This run uses the ASAP7 PDK with modified .lib files. The gates' delay, capacitance and power values were changed, so the results differ from those of the original ASAP7. The other PDK files (.lef, .gds, wire RC) are unchanged.

File: config.mk
export PLATFORM = asap7
export DESIGN_NAME = uart_msg_bridge_flat
export DESIGN_NICKNAME = d
export VERILOG_FILES = /design/src/rtl/uart_msg_bridge_if.sv /design/src/rtl/uart_msg_bridge.sv /design/src/flat_wrapper.sv
export SDC_FILE = /design/constraint.sdc
export NUM_CORES = 1
export LEC_CHECK = 0
export BC_NLDM_LIB_FILES = /design/modified/asap7sc7p5t_AO_RVT_FF_nldm_211120.lib /design/modified/asap7sc7p5t_INVBUF_RVT_FF_nldm_220122.lib /design/modified/asap7sc7p5t_OA_RVT_FF_nldm_211120.lib /design/modified/asap7sc7p5t_SIMPLE_RVT_FF_nldm_211120.lib /design/modified/asap7sc7p5t_SEQ_RVT_FF_nldm_220123.lib
export BUFFER_PORTS_ARGS = -buffer_cell BUFx2_ASAP7_75t_R
export CORE_UTILIZATION = 65
export CORNER = BC
export DETAILED_ROUTE_END_ITERATION = 6
export HOLD_SLACK_MARGIN = 10.0
export PLACE_DENSITY = 0.87
export SETUP_SLACK_MARGIN = 20.0
export SYNTH_ARGS = -nofsm -noshare
export SYNTH_HDL_FRONTEND = slang
export SYNTH_SLANG_ARGS = --single-unit
File: constraint.sdc
# times in ps, capacitances in fF
create_clock -name sys_clk_pin -period 525 [get_ports sys_clk_pin]
set_clock_uncertainty 20 [all_clocks]
set_input_delay 78.75 -clock sys_clk_pin [delete_from_list [all_inputs] [get_ports sys_clk_pin]]
set_output_delay 78.75 -clock sys_clk_pin [all_outputs]
set_load 5 [all_outputs]
File: src/rtl/uart_msg_bridge_if.sv
// Message-side and serial-side signal bundle for uart_msg_bridge.
// The slave modport is the bridge itself; the master modport is whoever
// drives the host line and the 32-bit put/get message ports.
interface uart_msg_bridge_if;
  logic        uart_sin;
  logic        uart_sout;
  logic        uart_ctsN;
  logic        uart_rtsN;
  logic [31:0] ppcMessageInput_put_pin;
  logic        EN_ppcMessageInput_put_pin;
  logic        RDY_ppcMessageInput_put_pin;
  logic [31:0] ppcMessageOutput_get_pin;
  logic        EN_ppcMessageOutput_get_pin;
  logic        RDY_ppcMessageOutput_get_pin;
  logic        framing_err;
  logic        overflow_err;

  modport slave (
    input  uart_sin, uart_ctsN,
    input  ppcMessageInput_put_pin, EN_ppcMessageInput_put_pin,
    input  EN_ppcMessageOutput_get_pin,
    output uart_sout, uart_rtsN,
    output RDY_ppcMessageInput_put_pin,
    output ppcMessageOutput_get_pin, RDY_ppcMessageOutput_get_pin,
    output framing_err, overflow_err
  );

  modport master (
    output uart_sin, uart_ctsN,
    output ppcMessageInput_put_pin, EN_ppcMessageInput_put_pin,
    output EN_ppcMessageOutput_get_pin,
    input  uart_sout, uart_rtsN,
    input  RDY_ppcMessageInput_put_pin,
    input  ppcMessageOutput_get_pin, RDY_ppcMessageOutput_get_pin,
    input  framing_err, overflow_err
  );
endinterface

File: src/rtl/uart_msg_bridge.sv
// Purpose: bridges 32-bit put/get message ports to an 8N1 UART, little-endian bytes.
// Latency: RX word visible the cycle after its 4th stop-bit sample; TX start bit 1 cycle after a put.
// Backpressure: RDY_put drops when the TX FIFO is full; rtsN asserts near RX-full; ctsN gates TX per byte.

// Small synchronous FIFO: show-ahead head, simultaneous push/pop always legal.
module uart_msg_bridge_fifo #(
  parameter int WIDTH = 32,
  parameter int DEPTH = 4
) (
  input  logic                     clk_i,
  input  logic                     rst_i,
  input  logic                     push_i,
  input  logic [WIDTH-1:0]         push_dat_i,
  input  logic                     pop_i,
  output logic [WIDTH-1:0]         head_dat_o,
  output logic [$clog2(DEPTH):0]   count_o
);
  localparam int AW = $clog2(DEPTH);
  localparam logic [AW:0] FULL_CNT = (AW+1)'(DEPTH);

  logic [WIDTH-1:0] mem_q [DEPTH];
  logic [AW-1:0]    wr_ptr_q, rd_ptr_q;
  logic [AW:0]      count_q;
  logic             pop_ok, push_ok;

  // A pop frees the slot the same cycle, so a full FIFO still takes a push alongside a pop
  assign pop_ok     = pop_i && (count_q != '0);
  assign push_ok    = push_i && ((count_q != FULL_CNT) || pop_ok);
  assign head_dat_o = mem_q[rd_ptr_q];
  assign count_o    = count_q;

  // Pointer and occupancy bookkeeping
  always_ff @(posedge clk_i or posedge rst_i) begin
    if (rst_i) begin
      wr_ptr_q <= '0;
      rd_ptr_q <= '0;
      count_q  <= '0;
    end else begin
      if (push_ok) wr_ptr_q <= wr_ptr_q + AW'(1);
      if (pop_ok)  rd_ptr_q <= rd_ptr_q + AW'(1);
      count_q <= count_q + (AW+1)'(push_ok) - (AW+1)'(pop_ok);
    end
  end

  // Storage needs no reset: contents are only ever read behind a valid count
  always_ff @(posedge clk_i) begin
    if (push_ok) mem_q[wr_ptr_q] <= push_dat_i;
  end
endmodule

module uart_msg_bridge #(
  parameter int CLKS_PER_BIT = 868,
  parameter int FIFO_DEPTH   = 4
) (
  input  logic              sys_clk_pin,
  input  logic              sys_rst_pin,
  uart_msg_bridge_if.slave  bus
);
  localparam int          CW        = $clog2(FIFO_DEPTH) + 1;
  localparam logic [15:0] BIT_LAST  = 16'(CLKS_PER_BIT - 1);
  localparam logic [15:0] HALF_LAST = 16'(CLKS_PER_BIT / 2 - 1);
  localparam logic [CW-1:0] FULL_CNT  = CW'(FIFO_DEPTH);
  localparam logic [CW-1:0] RTS_LEVEL = CW'(FIFO_DEPTH - 1);

  typedef enum logic [1:0] {RX_IDLE, RX_START, RX_DATA, RX_STOP} rx_state_t;
  typedef enum logic [1:0] {TX_IDLE, TX_START, TX_DATA, TX_STOP} tx_state_t;

  // ---------------- input synchronizers ----------------
  logic sin_meta_q, sin_sync_q, sin_prev_q;
  logic cts_meta_q, cts_sync_q;

  // Two-flop synchronizers, plus one extra stage on sin for falling-edge detect
  always_ff @(posedge sys_clk_pin or posedge sys_rst_pin) begin
    if (sys_rst_pin) begin
      sin_meta_q <= 1'b1;
      sin_sync_q <= 1'b1;
      sin_prev_q <= 1'b1;
      cts_meta_q <= 1'b1;
      cts_sync_q <= 1'b1;
    end else begin
      sin_meta_q <= bus.uart_sin;
      sin_sync_q <= sin_meta_q;
      sin_prev_q <= sin_sync_q;
      cts_meta_q <= bus.uart_ctsN;
      cts_sync_q <= cts_meta_q;
    end
  end

  // ---------------- RX path ----------------
  rx_state_t     rx_state_q;
  logic [15:0]   rx_cnt_q;
  logic [2:0]    rx_bit_q;
  logic [7:0]    rx_shift_q;
  logic [1:0]    rx_idx_q;
  logic [23:0]   rx_pack_q;
  logic          framing_err_q, overflow_err_q;
  logic          rx_stop_sample, rx_push, rx_pop, rx_full, rx_empty, rx_drop;
  logic [31:0]   rx_word, rx_head;
  logic [CW-1:0] rx_count;

  assign rx_stop_sample = (rx_state_q == RX_STOP) && (rx_cnt_q == BIT_LAST);
  // The 4th byte goes straight from the shifter into the FIFO alongside the packed three
  assign rx_push  = rx_stop_sample && sin_sync_q && (rx_idx_q == 2'd3);
  assign rx_word  = {rx_shift_q, rx_pack_q};
  assign rx_empty = (rx_count == '0);
  assign rx_full  = (rx_count == FULL_CNT);
  assign rx_pop   = bus.EN_ppcMessageOutput_get_pin && !rx_empty;
  assign rx_drop  = rx_push && rx_full && !rx_pop;

  // RX bit-level FSM, byte packer and sticky error flags
  always_ff @(posedge sys_clk_pin or posedge sys_rst_pin) begin
    if (sys_rst_pin) begin
      rx_state_q     <= RX_IDLE;
      rx_cnt_q       <= '0;
      rx_bit_q       <= '0;
      rx_shift_q     <= '0;
      rx_idx_q       <= '0;
      rx_pack_q      <= '0;
      framing_err_q  <= 1'b0;
      overflow_err_q <= 1'b0;
    end else begin
      case (rx_state_q)
        RX_IDLE: begin
          rx_cnt_q <= '0;
          if (sin_prev_q && !sin_sync_q) rx_state_q <= RX_START;
        end
        RX_START: begin
          if (rx_cnt_q == HALF_LAST) begin
            rx_cnt_q   <= '0;
            rx_bit_q   <= '0;
            // A line already back high at mid-start was a glitch, not a frame
            rx_state_q <= sin_sync_q ? RX_IDLE : RX_DATA;
          end else begin
            rx_cnt_q <= rx_cnt_q + 16'd1;
          end
        end
        RX_DATA: begin
          if (rx_cnt_q == BIT_LAST) begin
            rx_cnt_q   <= '0;
            rx_shift_q <= {sin_sync_q, rx_shift_q[7:1]};
            rx_bit_q   <= rx_bit_q + 3'd1;
            if (rx_bit_q == 3'd7) rx_state_q <= RX_STOP;
          end else begin
            rx_cnt_q <= rx_cnt_q + 16'd1;
          end
        end
        RX_STOP: begin
          if (rx_cnt_q == BIT_LAST) begin
            rx_cnt_q   <= '0;
            rx_state_q <= RX_IDLE;
            if (sin_sync_q) begin
              case (rx_idx_q)
                2'd0:    rx_pack_q[7:0]   <= rx_shift_q;
                2'd1:    rx_pack_q[15:8]  <= rx_shift_q;
                2'd2:    rx_pack_q[23:16] <= rx_shift_q;
                default: ;
              endcase
              rx_idx_q <= rx_idx_q + 2'd1;
            end else begin
              // Bad stop bit: drop the byte and leave the packer where it was
              framing_err_q <= 1'b1;
            end
            if (rx_drop) overflow_err_q <= 1'b1;
          end else begin
            rx_cnt_q <= rx_cnt_q + 16'd1;
          end
        end
        default: rx_state_q <= RX_IDLE;
      endcase
    end
  end

  uart_msg_bridge_fifo #(.WIDTH(32), .DEPTH(FIFO_DEPTH)) u_rx_fifo (
    .clk_i      (sys_clk_pin),
    .rst_i      (sys_rst_pin),
    .push_i     (rx_push),
    .push_dat_i (rx_word),
    .pop_i      (rx_pop),
    .head_dat_o (rx_head),
    .count_o    (rx_count)
  );

  assign bus.RDY_ppcMessageOutput_get_pin = !rx_empty;
  assign bus.ppcMessageOutput_get_pin     = rx_empty ? 32'd0 : rx_head;
  // Ask the host to pause one word early so a word already in flight still fits
  assign bus.uart_rtsN                    = (rx_count >= RTS_LEVEL);
  assign bus.framing_err                  = framing_err_q;
  assign bus.overflow_err                 = overflow_err_q;

  // ---------------- TX path ----------------
  tx_state_t     tx_state_q;
  logic [15:0]   tx_cnt_q;
  logic [2:0]    tx_bit_q;
  logic [7:0]    tx_shift_q;
  logic [1:0]    tx_idx_q;
  logic [31:0]   tx_hold_q;
  logic          sout_q;
  logic          tx_bit_end, tx_have, tx_launch, tx_pop, tx_push, tx_full, tx_empty;
  logic [7:0]    tx_next_byte;
  logic [31:0]   tx_head;
  logic [CW-1:0] tx_count;

  assign tx_empty   = (tx_count == '0);
  assign tx_full    = (tx_count == FULL_CNT);
  assign tx_push    = bus.EN_ppcMessageInput_put_pin && !tx_full;
  assign tx_bit_end = (tx_cnt_q == BIT_LAST);
  // A nonzero byte index means a word is part-way out and bytes 1..3 are pending
  assign tx_have    = (tx_idx_q != 2'd0) || !tx_empty;
  // Launch from idle, or straight out of a finished stop bit so bytes run back to back
  assign tx_launch  = tx_have && !cts_sync_q &&
                      ((tx_state_q == TX_IDLE) || ((tx_state_q == TX_STOP) && tx_bit_end));
  assign tx_pop     = tx_launch && (tx_idx_q == 2'd0);

  // Byte 0 comes from the FIFO head as it is popped; the rest from the holding register
  always_comb begin
    tx_next_byte = tx_head[7:0];
    case (tx_idx_q)
      2'd1:    tx_next_byte = tx_hold_q[15:8];
      2'd2:    tx_next_byte = tx_hold_q[23:16];
      2'd3:    tx_next_byte = tx_hold_q[31:24];
      default: tx_next_byte = tx_head[7:0];
    endcase
  end

  // TX bit-level FSM with a registered serial output
  always_ff @(posedge sys_clk_pin or posedge sys_rst_pin) begin
    if (sys_rst_pin) begin
      tx_state_q <= TX_IDLE;
      tx_cnt_q   <= '0;
      tx_bit_q   <= '0;
      tx_shift_q <= '0;
      tx_idx_q   <= '0;
      tx_hold_q  <= '0;
      sout_q     <= 1'b1;
    end else if (tx_launch) begin
      tx_state_q <= TX_START;
      tx_cnt_q   <= '0;
      sout_q     <= 1'b0;
      tx_shift_q <= tx_next_byte;
      tx_idx_q   <= tx_idx_q + 2'd1;
      if (tx_idx_q == 2'd0) tx_hold_q <= tx_head;
    end else begin
      case (tx_state_q)
        TX_IDLE: begin
          tx_cnt_q <= '0;
          sout_q   <= 1'b1;
        end
        TX_START: begin
          if (tx_bit_end) begin
            tx_cnt_q   <= '0;
            tx_bit_q   <= '0;
            sout_q     <= tx_shift_q[0];
            tx_shift_q <= {1'b0, tx_shift_q[7:1]};
            tx_state_q <= TX_DATA;
          end else begin
            tx_cnt_q <= tx_cnt_q + 16'd1;
          end
        end
        TX_DATA: begin
          if (tx_bit_end) begin
            tx_cnt_q <= '0;
            if (tx_bit_q == 3'd7) begin
              sout_q     <= 1'b1;
              tx_state_q <= TX_STOP;
            end else begin
              sout_q     <= tx_shift_q[0];
              tx_shift_q <= {1'b0, tx_shift_q[7:1]};
              tx_bit_q   <= tx_bit_q + 3'd1;
            end
          end else begin
            tx_cnt_q <= tx_cnt_q + 16'd1;
          end
        end
        TX_STOP: begin
          if (tx_bit_end) begin
            tx_cnt_q   <= '0;
            tx_state_q <= TX_IDLE;
          end else begin
            tx_cnt_q <= tx_cnt_q + 16'd1;
          end
        end
        default: tx_state_q <= TX_IDLE;
      endcase
    end
  end

  uart_msg_bridge_fifo #(.WIDTH(32), .DEPTH(FIFO_DEPTH)) u_tx_fifo (
    .clk_i      (sys_clk_pin),
    .rst_i      (sys_rst_pin),
    .push_i     (tx_push),
    .push_dat_i (bus.ppcMessageInput_put_pin),
    .pop_i      (tx_pop),
    .head_dat_o (tx_head),
    .count_o    (tx_count)
  );

  assign bus.RDY_ppcMessageInput_put_pin = !tx_full;
  assign bus.uart_sout                   = sout_q;
endmodule

File: src/flat_wrapper.sv
// flat-port wrapper written by rule: the top's interface ports become plain ports
module uart_msg_bridge_flat 
#(
  parameter int CLKS_PER_BIT = 868,
  parameter int FIFO_DEPTH   = 4
)
  (sys_clk_pin, sys_rst_pin, bus_uart_sin, bus_uart_ctsN, bus_ppcMessageInput_put_pin, bus_EN_ppcMessageInput_put_pin, bus_EN_ppcMessageOutput_get_pin, bus_uart_sout, bus_uart_rtsN, bus_RDY_ppcMessageInput_put_pin, bus_ppcMessageOutput_get_pin, bus_RDY_ppcMessageOutput_get_pin, bus_framing_err, bus_overflow_err);
  uart_msg_bridge_if bus_i ();
  input  logic sys_clk_pin;
  input  logic sys_rst_pin;
  input wire logic [$bits(bus_i.uart_sin)-1:0] bus_uart_sin;
  input wire logic [$bits(bus_i.uart_ctsN)-1:0] bus_uart_ctsN;
  input wire logic [$bits(bus_i.ppcMessageInput_put_pin)-1:0] bus_ppcMessageInput_put_pin;
  input wire logic [$bits(bus_i.EN_ppcMessageInput_put_pin)-1:0] bus_EN_ppcMessageInput_put_pin;
  input wire logic [$bits(bus_i.EN_ppcMessageOutput_get_pin)-1:0] bus_EN_ppcMessageOutput_get_pin;
  output wire logic [$bits(bus_i.uart_sout)-1:0] bus_uart_sout;
  output wire logic [$bits(bus_i.uart_rtsN)-1:0] bus_uart_rtsN;
  output wire logic [$bits(bus_i.RDY_ppcMessageInput_put_pin)-1:0] bus_RDY_ppcMessageInput_put_pin;
  output wire logic [$bits(bus_i.ppcMessageOutput_get_pin)-1:0] bus_ppcMessageOutput_get_pin;
  output wire logic [$bits(bus_i.RDY_ppcMessageOutput_get_pin)-1:0] bus_RDY_ppcMessageOutput_get_pin;
  output wire logic [$bits(bus_i.framing_err)-1:0] bus_framing_err;
  output wire logic [$bits(bus_i.overflow_err)-1:0] bus_overflow_err;
  assign bus_i.uart_sin = bus_uart_sin;
  assign bus_i.uart_ctsN = bus_uart_ctsN;
  assign bus_i.ppcMessageInput_put_pin = bus_ppcMessageInput_put_pin;
  assign bus_i.EN_ppcMessageInput_put_pin = bus_EN_ppcMessageInput_put_pin;
  assign bus_i.EN_ppcMessageOutput_get_pin = bus_EN_ppcMessageOutput_get_pin;
  assign bus_uart_sout = bus_i.uart_sout;
  assign bus_uart_rtsN = bus_i.uart_rtsN;
  assign bus_RDY_ppcMessageInput_put_pin = bus_i.RDY_ppcMessageInput_put_pin;
  assign bus_ppcMessageOutput_get_pin = bus_i.ppcMessageOutput_get_pin;
  assign bus_RDY_ppcMessageOutput_get_pin = bus_i.RDY_ppcMessageOutput_get_pin;
  assign bus_framing_err = bus_i.framing_err;
  assign bus_overflow_err = bus_i.overflow_err;
  uart_msg_bridge #(.CLKS_PER_BIT(CLKS_PER_BIT), .FIFO_DEPTH(FIFO_DEPTH)) u_core (.sys_clk_pin(sys_clk_pin), .sys_rst_pin(sys_rst_pin), .bus(bus_i));
endmodule
File: asap7_excerpts/config.mk
# From asap7/config.mk (excerpt)
# A value set with ?= is a default, which the design's own settings replace.
export DONT_USE_CELLS          = *x1p*_ASAP7* *xp*_ASAP7*
export DONT_USE_CELLS          += SDF* ICG*
export PLACE_DENSITY ?= 0.60
export MIN_ROUTING_LAYER       ?= M2
export MIN_CLK_ROUTING_LAYER   ?= M4
export MAX_ROUTING_LAYER       ?= M7
File: asap7_excerpts/tech.lef
# From asap7/lef/asap7_tech_1x_201209.lef (excerpt)
LAYER M2
  TYPE ROUTING ;
  DIRECTION HORIZONTAL ;
  WIDTH 0.018 ;
  PITCH 0.045 0.036 ;
END M2
LAYER M3
  TYPE ROUTING ;
  DIRECTION VERTICAL ;
  PITCH 0.036 ;
  WIDTH 0.018 ;
END M3
LAYER M4
  TYPE ROUTING ;
  DIRECTION HORIZONTAL ;
  PITCH 0.048 ;
  WIDTH 0.024 ;
END M4
LAYER M5
  TYPE ROUTING ;
  DIRECTION VERTICAL ;
  PITCH 0.048 ;
  WIDTH 0.024 ;
END M5
LAYER M6
  TYPE ROUTING ;
  DIRECTION HORIZONTAL ;
  PITCH 0.064 ;
  WIDTH 0.032 ;
END M6
LAYER M7
  TYPE ROUTING ;
  DIRECTION VERTICAL ;
  PITCH 0.064 ;
  WIDTH 0.032 ;
  TYPE ROUTING ;
  DIRECTION VERTICAL ;
END M7
# From asap7/lef/asap7sc7p5t_28_R_1x_220121a.lef (excerpt)
SITE asap7sc7p5t
  CLASS CORE ;
  SIZE 0.054 BY 0.270 ;
END asap7sc7p5t
File: asap7_excerpts/setRC.tcl
# From asap7/setRC.tcl (excerpt)
# Resistance in kohm and capacitance in fF, per um of wire. Final timing uses extracted values instead.
set_layer_rc -layer M2 -resistance 4.62311E-02 -capacitance 1.84542E-01
set_layer_rc -layer M3 -resistance 3.63251E-02 -capacitance 1.53955E-01
set_layer_rc -layer M4 -resistance 2.03083E-02 -capacitance 1.89434E-01
set_layer_rc -layer M5 -resistance 1.93005E-02 -capacitance 1.71593E-01
set_layer_rc -layer M6 -resistance 1.18619E-02 -capacitance 1.76146E-01
set_layer_rc -layer M7 -resistance 1.25311E-02 -capacitance 1.47030E-01
set_wire_rc -signal -resistance 3.23151E-02 -capacitance 1.73323E-01
set_wire_rc -clock -resistance 5.13971E-02 -capacitance 1.44549E-01
File: asap7_excerpts/modified/cells.lib
/* modified .lib: these are not the original PDK's values */
/* An excerpt, not the whole library; the values are the modified ones that the flow read. It holds,
   for a selection of cell families, the type with the most total area after synthesis of the first
   run. It also covers part of the worst setup path after synthesis of the first run. Delay tables
   are given for some arcs of that path, cut to the rows and columns near its slews and loads. Of an
   arc's conditions, only those that set its delay on the path are kept. The other tables are
   samples, cut to their first index points. All files have the units and conditions of the first.
   Everything else is left out. */
/* /design/modified/asap7sc7p5t_AO_RVT_FF_nldm_211120.lib (modified) */
library (asap7sc7p5t_AO_RVT_FF_nldm_211120) {
  delay_model : table_lookup;
  capacitive_load_unit (1,ff);
  leakage_power_unit : "1pW";
  time_unit : "1ps";
  voltage_unit : "1V";
  input_threshold_pct_fall : 50;
  input_threshold_pct_rise : 50;
  nom_voltage : 0.77;
  output_threshold_pct_fall : 50;
  output_threshold_pct_rise : 50;
  slew_lower_threshold_pct_fall : 10;
  slew_lower_threshold_pct_rise : 10;
  slew_upper_threshold_pct_fall : 90;
  slew_upper_threshold_pct_rise : 90;
  lu_table_template (delay_template_7x7_x1) {
    variable_1 : input_net_transition;
    variable_2 : total_output_net_capacitance;
  }
  power_lut_template (power_template_7x7_x1) {
    variable_1 : input_transition_time;
    variable_2 : total_output_net_capacitance;
  }
  cell (AOI21x1_ASAP7_75t_R) {
    area : 0.11664;
    leakage_power () {
      value : 49.2835;
    }
    pin (Y) {
      direction : output;
      function : "(!A1 * !B) + (!A2 * !B)";
      max_capacitance : 23.04;
      timing () {
        related_pin : "A2";
        timing_sense : negative_unate;
        timing_type : combinational;
        cell_rise (delay_template_7x7_x1) {
          index_1 ("10, 20");
          index_2 ("0.72, 1.44, 2.88");
          values ( \
            "4.91426, 5.97117, 8.04205", \
            "5.92732, 7.14846, 9.38722" \
          );
        }
      }
      internal_power () {
        related_pin : "B";
        when : "(!A1 * !A2)";
        rise_power (power_template_7x7_x1) {
          index_1 ("5, 10");
          index_2 ("0.36, 0.72, 1.44");
          values ( \
            "0.266336, 0.270257, 0.274333", \
            "0.261854, 0.264029, 0.267867" \
          );
        }
      }
    }
    pin (A1) {
      direction : input;
      capacitance : 1.21499;
    }
    pin (A2) {
      direction : input;
      capacitance : 1.06797;
    }
    pin (B) {
      direction : input;
      capacitance : 1.21679;
    }
  }
}
/* /design/modified/asap7sc7p5t_INVBUF_RVT_FF_nldm_220122.lib (modified) */
library (asap7sc7p5t_INVBUF_RVT_FF_nldm_211120) {
  lu_table_template (delay_template_7x7_x1) {
    variable_1 : input_net_transition;
    variable_2 : total_output_net_capacitance;
  }
  cell (BUFx2_ASAP7_75t_R) {
    area : 0.0729;
    leakage_power () {
      value : 64.3642;
    }
    pin (Y) {
      direction : output;
      function : "A";
      max_capacitance : 92.16;
      timing () {
        related_pin : "A";
        timing_sense : positive_unate;
        timing_type : combinational;
        cell_rise (delay_template_7x7_x1) {
          index_1 ("5, 10");
          index_2 ("2.88, 5.76");
          values ( \
            "10.7535, 13.6653", \
            "11.8441, 14.7577" \
          );
        }
      }
    }
    pin (A) {
      direction : input;
      capacitance : 0.438552;
    }
  }
  cell (INVx1_ASAP7_75t_R) {
    area : 0.04374;
    leakage_power () {
      value : 26.093;
    }
    pin (Y) {
      direction : output;
      function : "!A";
      max_capacitance : 46.08;
      timing () {
        related_pin : "A";
        timing_sense : negative_unate;
        timing_type : combinational;
        cell_rise (delay_template_7x7_x1) {
          index_1 ("5, 10, 20");
          index_2 ("0.72, 1.44");
          values ( \
            "3.29476, 4.54755", \
            "4.23236, 5.61434", \
            "5.55926, 7.39494" \
          );
        }
      }
    }
    pin (A) {
      direction : input;
      capacitance : 0.60167;
    }
  }
}
/* /design/modified/asap7sc7p5t_OA_RVT_FF_nldm_211120.lib (modified) */
library (asap7sc7p5t_OA_RVT_FF_nldm_211120) {
  lu_table_template (delay_template_7x7_x1) {
    variable_1 : input_net_transition;
    variable_2 : total_output_net_capacitance;
  }
  power_lut_template (power_template_7x7_x1) {
    variable_1 : input_transition_time;
    variable_2 : total_output_net_capacitance;
  }
  cell (OA21x2_ASAP7_75t_R) {
    area : 0.10206;
    leakage_power () {
      value : 78.1394;
    }
    pin (Y) {
      direction : output;
      function : "(A1 * B) + (A2 * B)";
      max_capacitance : 92.16;
      timing () {
        related_pin : "A1";
        timing_sense : positive_unate;
        timing_type : combinational;
        cell_rise (delay_template_7x7_x1) {
          index_1 ("5, 10, 20");
          index_2 ("1.44, 2.88");
          values ( \
            "11.6773, 13.5666", \
            "12.7684, 14.6582", \
            "14.8604, 16.7307" \
          );
        }
      }
      internal_power () {
        related_pin : "B";
        when : "(!A1 * A2)";
        rise_power (power_template_7x7_x1) {
          index_1 ("5, 10, 20");
          index_2 ("1.44, 2.88, 5.76");
          values ( \
            "0.216678, 0.226705, 0.237879", \
            "0.21079, 0.220152, 0.23192", \
            "0.206044, 0.212743, 0.21687" \
          );
        }
      }
    }
    pin (A1) {
      direction : input;
      capacitance : 0.612173;
    }
    pin (A2) {
      direction : input;
      capacitance : 0.642005;
    }
    pin (B) {
      direction : input;
      capacitance : 0.629958;
    }
  }
}
/* /design/modified/asap7sc7p5t_SIMPLE_RVT_FF_nldm_211120.lib (modified) */
library (asap7sc7p5t_SIMPLE_RVT_FF_nldm_250407) {
  lu_table_template (delay_template_7x7) {
    variable_1 : input_net_transition;
    variable_2 : total_output_net_capacitance;
  }
  cell (AND4x1_ASAP7_75t_R) {
    area : 0.10206;
    cell_leakage_power : 31.6415;
    leakage_power () {
      value : 31.6415;
    }
    pin (Y) {
      direction : output;
      function : "(A * B * C * D)";
      max_capacitance : 46.08;
    }
    pin (A) {
      direction : input;
      capacitance : 0.683894;
    }
    pin (B) {
      direction : input;
      capacitance : 0.638413;
    }
    pin (C) {
      direction : input;
      capacitance : 0.636595;
    }
    pin (D) {
      direction : input;
      capacitance : 0.655258;
    }
  }
  cell (AND5x2_ASAP7_75t_R) {
    area : 0.2916;
    pin (Y) {
      direction : output;
      function : "(A * B * C * D * E)";
      max_capacitance : 368.64;
      timing () {
        related_pin : "D";
        timing_sense : positive_unate;
        timing_type : combinational;
        cell_rise (delay_template_7x7) {
          index_1 ("5, 10, 20");
          index_2 ("5.76, 11.52, 23.04");
          values ( \
            "35.7028, 44.7814, 60.9425", \
            "36.7205, 45.7916, 61.9749", \
            "38.3119, 47.3859, 63.571" \
          );
        }
      }
    }
    pin (A) {
      direction : input;
      capacitance : 1.1301;
    }
    pin (B) {
      direction : input;
      capacitance : 1.08014;
    }
    pin (C) {
      direction : input;
      capacitance : 1.11321;
    }
    pin (D) {
      direction : input;
      capacitance : 1.07857;
    }
    pin (E) {
      direction : input;
      capacitance : 1.06638;
    }
  }
  cell (FAx1_ASAP7_75t_R) {
    area : 0.20412;
    cell_leakage_power : 136.704;
    leakage_power () {
      value : 136.704;
    }
    pin (CON) {
      direction : output;
      function : "(!A * !B) + (!A * !CI) + (!B * !CI)";
      max_capacitance : 46.08;
      timing () {
        related_pin : "CI";
        timing_sense : negative_unate;
        timing_type : combinational;
        when : "(A * !B)";
        cell_fall (delay_template_7x7) {
          index_1 ("5, 10");
          index_2 ("0.72, 1.44");
          values ( \
            "10.7694, 13.7488", \
            "12.1898, 15.1924" \
          );
        }
      }
    }
    pin (SN) {
      direction : output;
      function : "(A * B * !CI) + (A * !B * CI) + (!A * B * CI) + (!A * !B * !CI)";
      max_capacitance : 46.08;
    }
    pin (A) {
      direction : input;
      capacitance : 1.59376;
    }
    pin (B) {
      direction : input;
      capacitance : 1.74874;
    }
    pin (CI) {
      direction : input;
      capacitance : 1.28801;
    }
  }
  cell (NAND2x1_ASAP7_75t_R) {
    area : 0.08748;
    cell_leakage_power : 51.8462;
    leakage_power () {
      value : 51.8462;
    }
    pin (Y) {
      direction : output;
      function : "(!A) + (!B)";
      max_capacitance : 46.08;
      timing () {
        related_pin : "A";
        timing_sense : negative_unate;
        timing_type : combinational;
        cell_fall (delay_template_7x7) {
          index_1 ("10, 20, 40, 80");
          index_2 ("0.72, 1.44");
          values ( \
            "6.59199, 8.2739", \
            "7.70765, 9.64776", \
            "9.03365, 11.5052", \
            "10.0525, 13.399" \
          );
        }
      }
    }
    pin (A) {
      direction : input;
      capacitance : 0.798445;
    }
    pin (B) {
      direction : input;
      capacitance : 0.799607;
    }
  }
  cell (NOR2x1_ASAP7_75t_R) {
    area : 0.08748;
    cell_leakage_power : 51.8364;
    leakage_power () {
      value : 51.8364;
    }
    pin (Y) {
      direction : output;
      function : "(!A * !B)";
      max_capacitance : 46.08;
      timing () {
        related_pin : "B";
        timing_sense : negative_unate;
        timing_type : combinational;
        cell_fall (delay_template_7x7) {
          index_1 ("10, 20, 40");
          index_2 ("0.72, 1.44, 2.88");
          values ( \
            "7.5903, 9.70738, 13.4597", \
            "9.42701, 12.2264, 16.703", \
            "11.8943, 15.5331, 21.4079" \
          );
        }
      }
    }
    pin (A) {
      direction : input;
      capacitance : 1.11123;
    }
    pin (B) {
      direction : input;
      capacitance : 1.12627;
    }
  }
  cell (OR2x2_ASAP7_75t_R) {
    area : 0.08748;
    cell_leakage_power : 58.7395;
    leakage_power () {
      value : 58.7395;
    }
    pin (Y) {
      direction : output;
      function : "(A) + (B)";
      max_capacitance : 92.16;
      timing () {
        related_pin : "A";
        timing_sense : positive_unate;
        timing_type : combinational;
        cell_rise (delay_template_7x7) {
          index_1 ("5, 10, 20");
          index_2 ("1.44, 2.88");
          values ( \
            "7.99887, 9.31784", \
            "8.87286, 10.1884", \
            "10.5201, 11.8356" \
          );
        }
      }
    }
    pin (A) {
      direction : input;
      capacitance : 0.48226;
    }
    pin (B) {
      direction : input;
      capacitance : 0.480515;
    }
  }
  cell (TIEHIx1_ASAP7_75t_R) {
    area : 0.04374;
    cell_leakage_power : 0.916737;
    leakage_power () {
      value : 0.916737;
    }
    pin (H) {
      direction : output;
      function : "1";
    }
  }
  cell (XNOR2x2_ASAP7_75t_R) {
    area : 0.16038;
    cell_leakage_power : 80.2698;
    leakage_power () {
      value : 80.2698;
    }
    pin (Y) {
      direction : output;
      function : "(A * B) + (!A * !B)";
      max_capacitance : 92.16;
      timing () {
        related_pin : "B";
        timing_sense : non_unate;
        timing_type : combinational;
        cell_rise (delay_template_7x7) {
          index_1 ("5, 10, 20, 40");
          index_2 ("1.44, 2.88");
          values ( \
            "15.6159, 17.3662", \
            "16.746, 18.4909", \
            "18.7744, 20.5182", \
            "21.5477, 23.2933" \
          );
        }
      }
    }
    pin (A) {
      direction : input;
      capacitance : 0.85497;
    }
    pin (B) {
      direction : input;
      capacitance : 0.801329;
    }
  }
}
/* /design/modified/asap7sc7p5t_SEQ_RVT_FF_nldm_220123.lib (modified) */
library (asap7sc7p5t_SEQ_RVT_FF_nldm_220123) {
  lu_table_template (delay_template_7x7) {
    variable_1 : input_net_transition;
    variable_2 : total_output_net_capacitance;
  }
  power_lut_template (passive_power_template_7x1) {
    variable_1 : input_transition_time;
  }
  cell (DFFHQNx1_ASAP7_75t_R) {
    area : 0.2916;
    leakage_power () {
      value : 106.996;
    }
    pin (QN) {
      direction : output;
      function : "IQN";
      max_capacitance : 46.08;
      timing () {
        related_pin : "CLK";
        timing_sense : non_unate;
        timing_type : rising_edge;
        cell_rise (delay_template_7x7) {
          index_1 ("5, 10");
          index_2 ("0.72, 1.44");
          values ( \
            "22.9533, 25.2186", \
            "24.0229, 26.2611" \
          );
        }
      }
    }
    pin (CLK) {
      direction : input;
      capacitance : 0.401948;
      internal_power () {
        when : "(!D * !QN)";
        fall_power (passive_power_template_7x1) {
          index_1 ("5, 10, 20");
          values ( \
            "0.386867, 0.383744, 0.380965" \
          );
        }
      }
    }
    pin (D) {
      direction : input;
      capacitance : 0.478439;
    }
    ff (IQN,IQNN) {
      clocked_on : "CLK";
      next_state : "!D";
    }
  }
}
# results with the modified .lib
Word-level counts from Yosys, hierarchy flattened. Memories as Yosys holds them, arrays and structs flattened. Cells that the tools add are included.

Output and inout port bits: 38. Input bits: 38. RAM bits: 256. Logic and storage cells: 179. Bits in registers: 140. Memories: 2.

Memory list: u_core.u_rx_fifo.mem_q (words 4, bits a word 32, rd ports 1, clocked after memory_dff 0, write ports 1, RTL line uart_msg_bridge.sv:21) `logic [WIDTH-1:0] mem_q [DEPTH];`; u_core.u_tx_fifo.mem_q (words 4, bits a word 32, rd ports 1, clocked after memory_dff 0, write ports 1, RTL line uart_msg_bridge.sv:21).

Multiplexer cells: 42. Order comparisons: 1. $add $sub $neg: 14. Bitwise logic cells: 2. Reductions and logical operators: 56. Equal/unequal tests: 34.

Operator list (count): 16-bit two-way mux (4); 16-bit one-hot mux with 3 select lines (1); 16-bit by 1-bit adder with 16-bit output, second input constant (2); 16-bit by 10-bit == test with 1-bit output, second input constant (2); 32-bit two-way mux (1); 8-bit two-way mux (4); 16-bit one-hot mux with 2 select lines (1); 8-bit one-hot mux with 3 select lines (1); 2-bit two-way mux (11); 16-bit by 9-bit == test with 1-bit output, second input constant (1); 2-bit == test, second input constant (8); 1-bit logical AND (16); 8-bit one-hot mux with 2 select lines (1); 4-bit AND reduction (4); 3-bit two-way mux (5); 3-bit AND reduction (5); 5-bit AND reduction (3); 2-bit by 1-bit adder with 2-bit output, second input constant (6); 3-bit == test, second input constant (4); 2-bit by 1-bit inequality test with 1-bit output, second input constant (6); 3-bit by 1-bit inequality test with 1-bit output, second input constant (4); 3-bit one-hot mux with 2 select lines (2); 3-bit nonzero test (3); 2-bit by 1-bit == test with 1-bit output, second input constant (4); other kinds (21) (50).

Depth between registers and ports, before layout. Gate-level depths: netlist of the first run.

Depth after elaboration: 11. Gate-level depth with buffers: 11. Gate-level depth less buffers: 8.

Modules after synthesis. Synthesis of the first run repeated with hierarchy kept, for this count alone.

Cell total of the unflattened synthesis: 2084. Area, all modules: 278.259 µm².

By module, submodules not included: uart_msg_bridge (seq. area each 44.731 µm², cells an instance 662, times used 1, area each 94.508 µm²); uart_msg_bridge_fifo at u_core.u_rx_fifo (seq. area each 39.978 µm², cells an instance 711, times used 1, area each 91.883 µm²); uart_msg_bridge_fifo at u_core.u_tx_fifo (seq. area each 39.978 µm², cells an instance 711, times used 1, area each 91.869 µm²).

Worst setup path after synthesis of the first run. No wires, ideal clock.

Kind: input port to flip-flop. Start point: input port bus_EN_ppcMessageOutput_get_pin. End point: register u_core.u_rx_fifo.count_q[2], in the netlist u_core.u_rx_fifo.count_o[2]. Stages on the path: 9. Data required time: 495.1 ps. Buffers on the path: 1. Setup slack: 285.5 ps. Arrival: 209.7 ps. Cell sequence: BUFx2 -> NOR2x1 -> NAND2x1 -> AND5x2 -> NAND2x1 -> AOI21x1 -> FAx1 -> XNOR2x2 -> XNOR2x2.

Word-level cells in the longest chain between the ends: 6.

RTL lines: start, declared (RTL line flat_wrapper.sv:15) `input wire logic [$bits(bus_i.EN_ppcMessageOutput_get_pin)-1:0] bus_EN_ppcMessageOutput_get_pin;`; 1-bit logical AND * (RTL line uart_msg_bridge.sv:107) `assign rx_pop = bus.EN_ppcMessageOutput_get_pin && !rx_empty;`; 1-bit logical AND * (RTL line uart_msg_bridge.sv:27) `assign pop_ok = pop_i && (count_q != '0);`; 1-bit logical OR (RTL line uart_msg_bridge.sv:28) `assign push_ok = push_i && ((count_q != FULL_CNT) || pop_ok);`; 1-bit logical AND (RTL line uart_msg_bridge.sv:28); 3-bit by 1-bit adder with 3-bit output (RTL line uart_msg_bridge.sv:41) `count_q <= count_q + (AW+1)'(push_ok) - (AW+1)'(pop_ok);`; 3-bit by 1-bit subtractor with 3-bit output * (RTL line uart_msg_bridge.sv:41); end signal, assigned (RTL line uart_msg_bridge.sv:41); end, declared (RTL line uart_msg_bridge.sv:23) `logic [AW:0] count_q;`.

Mark *: on every way between the ends. The rest lies on a longest branch, timed or not. A chain may end at the register's enable or synchronous reset.

Final worst setup path of the first run.
Start point: register u_core.u_rx_fifo.rd_ptr_q[0]. End point: output port bus_ppcMessageOutput_get_pin[21].

Word-level cells in the longest chain between the ends: 2.

RTL lines: start, declared (RTL line uart_msg_bridge.sv:22) `logic [AW-1:0] wr_ptr_q, rd_ptr_q;`; start signal, assigned (RTL line uart_msg_bridge.sv:40) `if (pop_ok) rd_ptr_q <= rd_ptr_q + AW'(1);`; memory read 4 x 32 bit; 32-bit two-way mux (RTL line uart_msg_bridge.sv:184) `assign bus.ppcMessageOutput_get_pin = rx_empty ? 32'd0 : rx_head;`; end, declared (RTL line flat_wrapper.sv:19) `output wire logic [$bits(bus_i.ppcMessageOutput_get_pin)-1:0] bus_ppcMessageOutput_get_pin;`.

No other way between the ends.

The excerpt's cells in the synthesized netlist of the first run.
Instances and area: DFFHQNx1 (count 256, area 74.650 µm²); OA21x2 (count 205, area 20.922 µm²); AOI21x1 (count 170, area 19.829 µm²); NAND2x1 (count 142, area 12.422 µm²); BUFx2 (count 159, area 11.591 µm²); NOR2x1 (count 105, area 9.185 µm²); INVx1 (count 174, area 7.611 µm²); AND4x1 (count 62, area 6.328 µm²); XNOR2x2 (count 15, area 2.406 µm²); OR2x2 (count 26, area 2.274 µm²); AND5x2 (count 3, area 0.875 µm²); FAx1 (count 2, area 0.408 µm²); TIEHIx1 (count 1, area 0.044 µm²); types not in the excerpt (29) (count 672, area 107.848 µm²); all cells (count 1992, area 276.393 µm²).

Slew, load and delay along the worst setup path after synthesis of the first run. No wires, ideal clock.

Kind: input port to flip-flop. Arrival at the input port: 78.8 ps.

Arc by arc: BUFx2 (pins A->Y, edge in and out rise->rise, input transition 0.0 ps, load 4.04 fF, cell delay 10.8 ps); NOR2x1 (pins B->Y, edge in and out rise->fall, input transition 10.7 ps, load 1.73 fF, cell delay 10.6 ps); NAND2x1 (pins B->Y, edge in and out fall->rise, input transition 14.5 ps, load 2.31 fF, cell delay 13.9 ps); AND5x2 (pins D->Y, edge in and out rise->rise, input transition 19.4 ps, load 4.79 fF, cell delay 36.7 ps); NAND2x1 (pins A->Y, edge in and out rise->fall, input transition 21.9 ps, load 1.07 fF, cell delay 8.8 ps); AOI21x1 (pins A2->Y, edge in and out fall->rise, input transition 11.4 ps, load 1.29 fF, cell delay 5.9 ps); FAx1 (pins CI->CON, edge in and out rise->fall, input transition 7.6 ps, load 0.73 fF, cell delay 11.5 ps); XNOR2x2 (pins B->Y, edge in and out fall->rise, input transition 20.3 ps, load 0.80 fF, cell delay 18.0 ps); XNOR2x2 (pins B->Y, edge in and out rise->rise, input transition 5.7 ps, load 0.48 fF, cell delay 14.6 ps).

Arrival: 209.7 ps. Data required time: 495.1 ps. Setup slack: 285.5 ps.

# results with the modified .lib
==> impl_metrics.py, run 1 <==
metrics = {
    "power_and_ir_drop": {
        "vdd_drop_max_v": 0.00476,
        "cellLeakagePower_nw": 121,
        "power_density_nw_per_um2": 9860,
    },
    "cells_and_area": {
        "syn2layout_area_growth_pct": 6.38,
        "utilization_pct": 69.6,
        "final_nets": 2183,
        "antenna-diode-count": 0,
        "mostFrequentLayoutCells": "DFFHQNx1 (256), OA21x2 (205), INVx1 (173), AOI21x1 (170), BUFx2 (166)",
        "layout-drive-gt1-share_pct": 31.4,
        "fin_area_um2": 294,
        "final_common_cell": "DFFHQNx1",
    },
    "logic_synthesis": {
        "netlist_area_um2": 276,
        "ys_seq_area_share_pct": 45.1,
        "ys_ff_latch": 388,
        "synth_fa_ha_area_share_pct": 0.148,
        "synth-simple-area-share_pct": 17.2,
        "synth_xor_area_share_pct": 1.39,
        "avgSynthCellArea_um2": 0.139,
        "dominantRegCellSynth": "DFFHQNx1",
        "yosys_warnings": 1,
        "synthesis.instances": 1992,
        "synth_top_area_cell": "DFFHQNx1",
        "synth-compound-area-share_pct": 27.1,
        "async_flop_share_pct": 34.0,
        "yosysTopAreaCellShare_pct": 27.0,
        "yosysUniqueCellTypes": 42,
        "synth_comb_area_leader": "compound AO/OA/AOI/OAI gates",
        "ys_top_cells_by_area": "DFFHQNx1 (27%), DFFASRHQNx1 (18%), OA21x2 (7.6%)",
    },
    "routing": {
        "drc": 0,
        "drt_first_iter_violations": 458,
        "via_per_inst": 7.89,
        "wl_per_cell_um": 2.20,
        "vias": 18422,
        "drt_pass1_iterations": 4,
        "ant_nets": 0,
        "drt-total-wl_um": 5130,
    },
    "floorplanning": {
        "num_rows": 76,
        "die_w_um": 22.6,
        "die_area_um2": 512,
        "start_util_pct": 65.5,
        "fp.dieH_um": 22.6,
        "io-pin-count": 76,
        "core_area_um2": 422,
    },
    "clocking": {
        "ctsResizeCount": 0,
        "htree_levels": 2,
        "cts_tree": "built",
        "insertion_delay_ps": 52,
        "cts_hold_buf": 74,
        "clock-sinks": 388,
        "postCtsSetupRepairBufs": 0,
        "clock-root-buffer": "BUFx4",
        "clockBufferDepth": 3,
        "clk_pin_slew_worst_paths_ps": 7,
        "cts_buffers": 48,
    },
    "placed_design": {
        "dpl_cell_area_um2": 277,
        "dpl.hpwl_um": 3210,
        "port_buffers": 75,
        "globalplace.congestion": 0.575,
    },
    "timing": {
        "tightest_slew_ps": 274,
        "finalMaxSlewViolations": 0,
        "max_freq_mhz": 2690,
        "setup_viol": 0,
        "fin_crit_sh_pct": 70.7,
        "max_slew_margin_pct": 14.4,
        "tns_ps": 0,
        "hold_viol": 0,
        "period_minus_slack_ps": 371,
        "rsz0062_at_grt": "false",
    },
    "global_route": {
        "grt_first_pass_wirelength_um": 8330,
        "grt_overflow": 0,
        "grt_max_degree": 129,
        "grt_pass1_vias": 16967,
        "grtUsageTotal_pct": 12.1,
    },
    "worst_setup_path": {
        "worst-path-stages": 5,
        "worst-setup-path-type": "reg2out",
        "arrival_ps": 272,
        "cp_cell_sequence": "BUFx6f -> NAND2x1 -> OA211x2 -> OA21x2 -> BUFx2",
        "crit_family": "simple AND/OR/NAND/NOR gates",
        "slowest_delay_ps": 42,
        "path_buf_inv": 2,
        "end_kind": "output pin",
        "r2r_cells": 5,
        "worstPathRequired_ps": 426,
        "cp_max_fo": 128,
        "timing.critical_path.slowest_stage_cell": "NAND2x1",
        "startpoint_type": "register",
    },
    "hold_path": {
        "hold_class": "reg2reg",
        "whs_path_depth": 2,
    },
    "run_status": {
        "status": "completed",
    },
    "run": {
        "cap_violations": 0,
    },
}
synthesized netlist by cell type, types with 2 or more instances:
| cell type | instances |
|---|---|
| DFFHQNx1 | 256 |
| OA21x2 | 205 |
| INVx1 | 174 |
| AOI21x1 | 170 |
| BUFx2 | 159 |
| AO21x1 | 154 |
| NAND2x1 | 142 |
| DFFASRHQNx1 | 132 |
| NOR2x1 | 105 |
| OA211x2 | 96 |
| AND2x2 | 65 |
| AND4x1 | 62 |
| AND3x1 | 46 |
| AO221x1 | 31 |
| OAI21x1 | 29 |
| OR2x2 | 26 |
| OR3x1 | 26 |
| OR4x1 | 15 |
| XNOR2x2 | 15 |
| BUFx12f | 12 |
| BUFx3 | 12 |
| OR5x1 | 11 |
| XOR2x2 | 9 |
| BUFx5 | 6 |
| BUFx6f | 5 |
| AND5x1 | 3 |
| AND5x2 | 3 |
| AO211x2 | 3 |
| NAND3x1 | 3 |
| AO32x1 | 2 |
| FAx1 | 2 |
| OAI22x1 | 2 |
| OR3x2 | 2 |
power by group:
group | total [W] | internal [W] | switching, W
logic | 0.00120 | 0.000591 | 0.000613
registers | 0.000898 | 0.000741 | 0.000157
clock network | 0.000796 | 0.000464 | 0.000332
total | 0.00290 | 0.00180 | 0.00110
cell type report:
cell class / count / area (um^2)
clock buffer: 83 / 11.5
clock inverter: 6 / 0.350
fill: 1978 / 128
inverter: 174 / 7.63
multi-input combinational: 1234 / 127
sequential: 388 / 125
tap: 152 / 4.43
tie: 132 / 5.77
timing repair buffer: 165 / 12.8
state kept, by name (all words and copies together) (netlist names), 8 cells and up:
register,count
u_core.tx_shift_q,8
u_core.tx_hold_q,24
u_core.rx_pack_q,24
u_core.rx_shift_q,8
u_core.u_rx_fifo.mem_q,128
u_core.tx_cnt_q,16
u_core.u_tx_fifo.mem_q,128
u_core.rx_cnt_q,16
layer usage:
layer / wire length [um] / vias up / global-route usage (%)
M3: 2600 / 1263 / 25.3
M5: 107 / 2 / 1.98
M2: 1800 / 10074 / 28.8
M4: 623 / 124 / 3.08
M7: 0 / - / 0
M1: - / 6959 / -
M6: 0 / 0 / 0
cells by family after synthesis:
| logic type | Yosys count |
|---|---|
| flops | 388 |
| compound gates | 694 |
| fa+ha+maj | 2 |
| buf+inv | 369 |
| simple gates | 514 |
| xor+xnor | 24 |
| other cells | 1 |
tightest hold or removal path, cell delays in order (launching register included):
cell and delay, ps:
DFFHQNx1 24, OA21x2 10, AOI21x1 2
final timing paths:
path	from	endpoint	slack [ps]
max	u_core.u_rx_fifo.rd_ptr_q[0]	bus_ppcMessageOutput_get_pin[21]	154
min	u_core.u_rx_fifo.mem_q[3][12]	u_core.u_rx_fifo.mem_q[3][12]	10
max reg2reg	u_core.u_tx_fifo.wr_ptr_q[0]	u_core.u_tx_fifo.mem_q[1][3]	242
min reg2reg	u_core.u_rx_fifo.mem_q[3][12]	u_core.u_rx_fifo.mem_q[3][12]	10
max in group asynchronous	sys_rst_pin	u_core.sin_prev_q	325
min in group asynchronous	sys_rst_pin	u_core.rx_cnt_q[14]	41
per-stage QoR:
step	total power [W]	hold slack [ps]	setup WS [ps]	cells
global placement	0.00203	0.160	223	2169
finish	0.00290	9.80	154	2334
CTS	0.00289	10.0	181	2334
global route	0.00300	10.4	168	2334
floorplan	0.00191	-0.401	264	2123
detailed placement	0.00205	0.210	222	2171
Power figures use the tool's default switching activity.
==> run 2: changes to the inputs <==
--- a/config.mk
+++ b/config.mk
@@ -7,11 +7,11 @@
 export LEC_CHECK = 0
 export BC_NLDM_LIB_FILES = /design/modified/asap7sc7p5t_AO_RVT_FF_nldm_211120.lib /design/modified/asap7sc7p5t_INVBUF_RVT_FF_nldm_220122.lib /design/modified/asap7sc7p5t_OA_RVT_FF_nldm_211120.lib /design/modified/asap7sc7p5t_SIMPLE_RVT_FF_nldm_211120.lib /design/modified/asap7sc7p5t_SEQ_RVT_FF_nldm_220123.lib
 export BUFFER_PORTS_ARGS = -buffer_cell BUFx2_ASAP7_75t_R
-export CORE_UTILIZATION = 65
+export CORE_UTILIZATION = 62
 export CORNER = BC
 export DETAILED_ROUTE_END_ITERATION = 6
 export HOLD_SLACK_MARGIN = 10.0
-export PLACE_DENSITY = 0.87
+export PLACE_DENSITY = 0.84
 export SETUP_SLACK_MARGIN = 20.0
 export SYNTH_ARGS = -nofsm -noshare
 export SYNTH_HDL_FRONTEND = slang
==> constraint.sdc (replaced) <==
# times in ps, capacitances in fF
create_clock -name sys_clk_pin -period 350 [get_ports sys_clk_pin]
set_clock_uncertainty 20 [all_clocks]
set_input_delay 52.5 -clock sys_clk_pin [delete_from_list [all_inputs] [get_ports sys_clk_pin]]
set_output_delay 52.5 -clock sys_clk_pin [all_outputs]
set_load 5 [all_outputs]
# results with the modified .lib
==> run 2 against run 1 <==
Compared with the run above:
- register-to-register slack got worse by 160 ps
- combinational power rose by 63%
- utilization rose by 0.36 points
- count of clock-buffer cells in the layout rose by 1
- wire length rose by 4.1%
- clock power rose by 53%
- global-route usage fell by 0.067 points
- cell count rose by 7.2%
- via count rose by 4.0%
- die area rose by 4.4%
- critical path depth did not move
- first-iteration DRC count rose by 9.2%
- largest power group unchanged
==> impl_metrics.py, run 2 (synthesis gave the netlist of run 1 again) <==
metrics = {
    "worst_setup_path": {
        "startpoint_type": "register",
        "end_kind": "output pin",
        "arrival_ps": 209,
        "worstSetupStartpoint": "u_core.u_rx_fifo.rd_ptr_q[0]",
        "worstPathRequired_ps": 278,
        "worst-setup-path-type": "reg2out",
        "cp_max_fo": 52,
        "rr_startpoint": "u_core.tx_idx_q[0]",
    },
    "clocking": {
        "clock-sinks": 388,
        "clockBufferDepth": 3,
        "cts_buffers": 49,
        "clock-root-buffer": "BUFx4",
        "insertion_delay_ps": 51,
        "cts_hold_buf": 223,
        "ctsResizeCount": 0,
        "clk_pin_slew_worst_paths_ps": 7,
        "cts_tree": "built",
        "htree_levels": 2,
        "postCtsSetupRepairBufs": 0,
    },
    "power_and_ir_drop": {
        "vdd_drop_max_v": 0.00924,
        "cellLeakagePower_nw": 127,
        "power_density_nw_per_um2": 14700,
    },
    "timing": {
        "fin_crit_sh_pct": 80.6,
        "hold_ws_ps": 9.67,
        "setup_viol": 0,
        "max_freq_mhz": 3550,
        "tns_ps": 0,
        "hold_viol": 0,
        "rsz0062_at_grt": "false",
        "max_slew_margin_pct": 46.9,
        "period_minus_slack_ps": 282,
        "finalMaxSlewViolations": 0,
        "tightest_slew_ps": 170,
    },
    "floorplanning": {
        "start_util_pct": 63.1,
        "io-pin-count": 76,
        "die_area_um2": 534,
        "fp.dieH_um": 23.1,
        "die_w_um": 23.1,
        "num_rows": 77,
        "core_area_um2": 438,
    },
    "placed_design": {
        "port_buffers": 75,
        "globalplace.congestion": 0.571,
        "dpl_cell_area_um2": 278,
        "dpl.hpwl_um": 3210,
    },
    "run": {
        "cap_violations": 0,
    },
    "cells_and_area": {
        "layout-drive-gt1-share_pct": 36.3,
        "reg.largest.list": "u_core.u_rx_fifo.mem_q (128), u_core.u_tx_fifo.mem_q (128)",
        "syn2layout_area_growth_pct": 10.9,
        "fill_cells": 2016,
        "antenna-diode-count": 0,
        "mostFrequentLayoutCells": "BUFx2 (319), DFFHQNx1 (256), OA21x2 (205), INVx1 (173), AOI21x1 (170)",
        "fin_area_um2": 307,
        "regArea_um2": 125,
        "multi_input_area_um2": 127,
        "final_nets": 2348,
        "final_common_cell": "BUFx2",
    },
    "global_route": {
        "grt_overflow": 0,
        "grt_first_pass_wirelength_um": 8650,
        "grtUsageTotal_pct": 12.1,
        "grt_pass1_vias": 17797,
        "grt_max_degree": 80,
    },
    "routing": {
        "ant_nets": 0,
        "vias": 19157,
        "drt_first_iter_violations": 500,
        "drt_pass1_iterations": 4,
        "drc": 0,
        "wl_per_cell_um": 2.13,
        "drt-total-wl_um": 5340,
        "via_per_inst": 7.65,
    },
    "run_status": {
        "status": "completed",
    },
    "hold_path": {
        "hold_class": "in2async",
    },
}
-- run 2: cell types whose count changed in the layout (fill, tap and decap cells not counted), sizes merged --
cell	previous run	this run
BUF	248	413
INV	180	182
-- run 2: path summary, 6_finish.rpt --
check | to | slack (ps) | cells past startpoint
max | bus_ppcMessageOutput_get_pin[16] | 68 | 5
min | u_core.rx_cnt_q[13] | 10 | 2
max reg2reg | u_core.u_tx_fifo.rd_ptr_q[0] | 87 | 5
min reg2reg | u_core.u_rx_fifo.mem_q[1][4] | 10 | 2
max in group asynchronous | u_core.tx_idx_q[1] | 218 | 3
min in group sys_clk_pin | u_core.u_rx_fifo.mem_q[1][4] | 10 | 2
-- run 2: critical path, stage by stage, from the launching register on --
cell	delay, ps
DFFASRHQNx1	59
BUFx6f	25
NAND2x1	18
OA211x2	16
OA21x2	11
BUFx2	13
-- run 2: metal layers --
metal	GRT usage [%]	share of wire (%)	wire length [um]	vias to the layer above
M1	-	-	-	7291
M3	25.3	50	2690	1258
M7	0	0	0	-
M5	1.97	2.2	115	0
M4	2.50	12	657	123
M6	0	0	0	0
M2	29.0	35	1880	10485
-- run 2: stage by stage --
stage                     power [W]  utilization (%)  instances  setup slack [ps]
final                       0.00451             70.0       2503              68.0
after global routing        0.00467             70.0       2503              62.7
after CTS                   0.00449             70.0       2503              74.8
after detailed placement    0.00310             63.5       2188              92.1
after global placement      0.00307             63.5       2188              97.0
after floorplan             0.00286                -       2123               115
-- run 2: final cells by class --
class	instances	share of cell area [%]
Inverter	174	2.49
Sequential cell	388	40.7
Tap cell	154	1.47
Timing Repair Buffer	329	8.09
Clock buffer	84	3.87
Clock inverter	8	0.176
Multi-Input combinational cell	1234	41.4
Tie cell	132	1.88
-- run 2: report_power, final --
part | internal (W) | leakage [nW] | switching, W
logic | 0.000967 | 83.2 | 0.000978
registers | 0.00111 | 35.9 | 0.000230
clock network | 0.000719 | 7.50 | 0.000502
==> run 3: changes to the inputs <==
==> constraint.sdc (replaced) <==
# times in ps, capacitances in fF
create_clock -name sys_clk_pin -period 293 [get_ports sys_clk_pin]
set_clock_uncertainty 20 [all_clocks]
set_input_delay 43.95 -clock sys_clk_pin [delete_from_list [all_inputs] [get_ports sys_clk_pin]]
set_output_delay 43.95 -clock sys_clk_pin [all_outputs]
set_load 5 [all_outputs]
# results with the modified .lib
==> run 3 against run 2 <==
Compared with the run above:
- cell count grew 1.8%
- wire length grew 3.3%
- hold slack gained 0.17 ps
- first-iteration DRC count shrank 3.6%
- flip-flop and latch count is the same
- via count grew 2.4%
- non-clock buffer count grew 44
- setup slack lost 35 ps
- sequential share of layout area shrank 0.52 points
- sequential power grew 19%
- utilization grew 0.91 points
==> impl_metrics.py, run 3 (synthesis gave the netlist of run 1 again) <==
metrics = {
    "hold_path": {
        "min_from": "u_core.u_tx_fifo.mem_q[0][29]",
        "hold_class": "reg2reg",
        "whs_path_depth": 2,
        "min_to": "u_core.tx_hold_q[29]",
    },
    "timing": {
        "setup_viol": 0,
        "period_minus_slack_ps": 260,
        "hold_viol": 0,
        "max_slew_margin_pct": 49.2,
        "finalMaxSlewViolations": 0,
        "tns_ps": 0,
        "max_freq_mhz": 3850,
        "rsz0062_at_grt": "false",
        "tightest_slew_ps": 163,
        "fin_crit_sh_pct": 88.7,
        "hold_ws_ps": 9.84,
    },
    "placed_design": {
        "dpl.hpwl_um": 3360,
        "dpl_cell_area_um2": 279,
        "globalplace.congestion": 0.565,
        "port_buffers": 75,
    },
    "power_and_ir_drop": {
        "power_frac_comb_pct": 43.0,
        "clock_power_share_pct": 27.6,
        "power_frac_seq_pct": 29.4,
        "internal-power_w": 0.00338,
        "vdd_drop_max_v": 0.00933,
        "switchingPower_w": 0.00207,
        "switching_share_pct": 38.0,
        "cellLeakagePower_nw": 129,
        "power_density_nw_per_um2": 17500,
    },
    "worst_setup_path": {
        "worst-setup-path-type": "reg2out",
        "startpoint_type": "register",
        "r2r_cells": 6,
        "slowest_delay_ps": 56,
        "end_kind": "output pin",
        "reg2reg_slack_ps": 57,
        "worstPathRequired_ps": 229,
        "cp_cell_sequence": "BUFx3 -> NAND2x1 -> OA211x2 -> OA21x2 -> BUFx2",
        "crit_family": "flip-flops",
        "arrival_ps": 196,
        "cp_max_fo": 21,
        "path_buf_inv": 2,
        "rr_endpoint": "u_core.u_rx_fifo.mem_q[0][23]",
        "timing.critical_path.slowest_stage_cell": "DFFASRHQNx1",
        "rr_startpoint": "u_core.rx_cnt_q[10]",
    },
    "floorplanning": {
        "die_area_um2": 534,
        "fp.dieH_um": 23.1,
        "io-pin-count": 76,
        "num_rows": 77,
        "start_util_pct": 63.1,
        "die_w_um": 23.1,
        "core_area_um2": 438,
    },
    "cells_and_area": {
        "mostFrequentLayoutCells": "BUFx2 (343), DFFHQNx1 (256), OA21x2 (205), INVx1 (172), AOI21x1 (170)",
        "layout-drive-gt1-share_pct": 37.5,
        "final_common_cell": "BUFx2",
        "utilization_pct": 70.9,
        "final_nets": 2392,
        "fill_cells": 1984,
        "fin_area_um2": 310,
        "reg.largest.list": "u_core.u_rx_fifo.mem_q (128), u_core.u_tx_fifo.mem_q (128)",
        "syn2layout_area_growth_pct": 12.3,
        "antenna-diode-count": 0,
    },
    "global_route": {
        "grtUsageTotal_pct": 12.5,
        "grt_max_degree": 68,
        "grt_first_pass_wirelength_um": 8940,
        "grt_overflow": 0,
        "grt_pass1_vias": 18057,
    },
    "routing": {
        "drc": 0,
        "via_per_inst": 7.70,
        "vias": 19615,
        "drt_pass1_iterations": 4,
        "drt-total-wl_um": 5510,
        "ant_nets": 0,
        "wl_per_cell_um": 2.16,
        "drt_first_iter_violations": 482,
    },
    "clocking": {
        "cts_tree": "built",
        "clockBufferDepth": 3,
        "cts_buffers": 49,
        "clock-root-buffer": "BUFx4",
        "postCtsSetupRepairBufs": 0,
        "clk_pin_slew_worst_paths_ps": 8,
        "clock-sinks": 388,
        "insertion_delay_ps": 52,
        "htree_levels": 2,
    },
    "run_status": {
        "status": "completed",
    },
    "run": {
        "cap_violations": 0,
    },
}
[run 3: worst max-delay path by stage]
| stage | from | end | cells after the start | slack (ps) |
|---|---|---|---|---|
| CTS | u_core.u_rx_fifo.rd_ptr_q[0] | bus_ppcMessageOutput_get_pin[8] | 5 | 37 |
| finish | u_core.u_rx_fifo.rd_ptr_q[0] | bus_ppcMessageOutput_get_pin[13] | 5 | 33 |
| global route | u_core.u_rx_fifo.rd_ptr_q[0] | bus_ppcMessageOutput_get_pin[8] | 5 | 28 |
| detailed placement | bus_EN_ppcMessageOutput_get_pin | u_core.u_rx_fifo.mem_q[1][26] | 7 | 65 |
| global placement | bus_EN_ppcMessageOutput_get_pin | u_core.u_rx_fifo.mem_q[3][24] | 7 | 69 |
| floorplan | sys_rst_pin | u_core.bus.uart_sout | 1 | 66 |
[run 3: power groups by stage]
stage	combinational [W]	clock, W	sequential (W)
floorplan	0.00185	0	0.00156
global placement	0.00206	0	0.00161
detailed placement	0.00208	0	0.00162
CTS	0.00231	0.00150	0.00160
global route	0.00244	0.00157	0.00162
finish	0.00234	0.00150	0.00160
[run 3: worst reg2reg max path, stage delays in order, from the launching register on]
cell	delay, ps
DFFASRHQNx1	36
AND4x1	30
NAND2x1	20
OR5x1	21
BUFx6f	14
OA21x2	81
AOI21x1	5
[run 3: layout make-up]
| class | count | area, um^2 | share of cell area (%) |
|---|---|---|---|
| Sequential cell | 388 | 125 | 40.2 |
| Clock buffer | 85 | 12.2 | 3.93 |
| Clock inverter | 7 | 0.525 | 0.169 |
| Inverter | 174 | 7.64 | 2.46 |
| Multi-Input combinational cell | 1234 | 127 | 40.8 |
| Timing Repair Buffer | 373 | 28.4 | 9.15 |
| Tie cell | 132 | 5.77 | 1.86 |
| Tap cell | 154 | 4.49 | 1.45 |
[run 3: timing repair]
| item | CTS | global route |
|---|---|---|
| hold endpoints to repair | 199 | 0 |
| gates resized for setup | 1 | 0 |
| hold buffers | 251 | 0 |
| endpoints found under the setup margin | 18 | 0 |
[run 3: through the flow]
step,power (W),worst slack (ps),std cells
finish,0.00545,33.1,2547
global route,0.00564,28.0,2547
CTS,0.00541,36.7,2547
detailed placement,0.00370,65.4,2204
global placement,0.00367,69.0,2204
floorplan,0.00342,66.3,2123
[run 3: per-layer routing]
metal | wire length [um] | global-route usage (%)
M2 | 1940 | 29.7
M3 | 2820 | 26.2
M4 | 636 | 2.59
M5 | 112 | 2.08
M6 | 0 | 0
M7 | 0 | 0
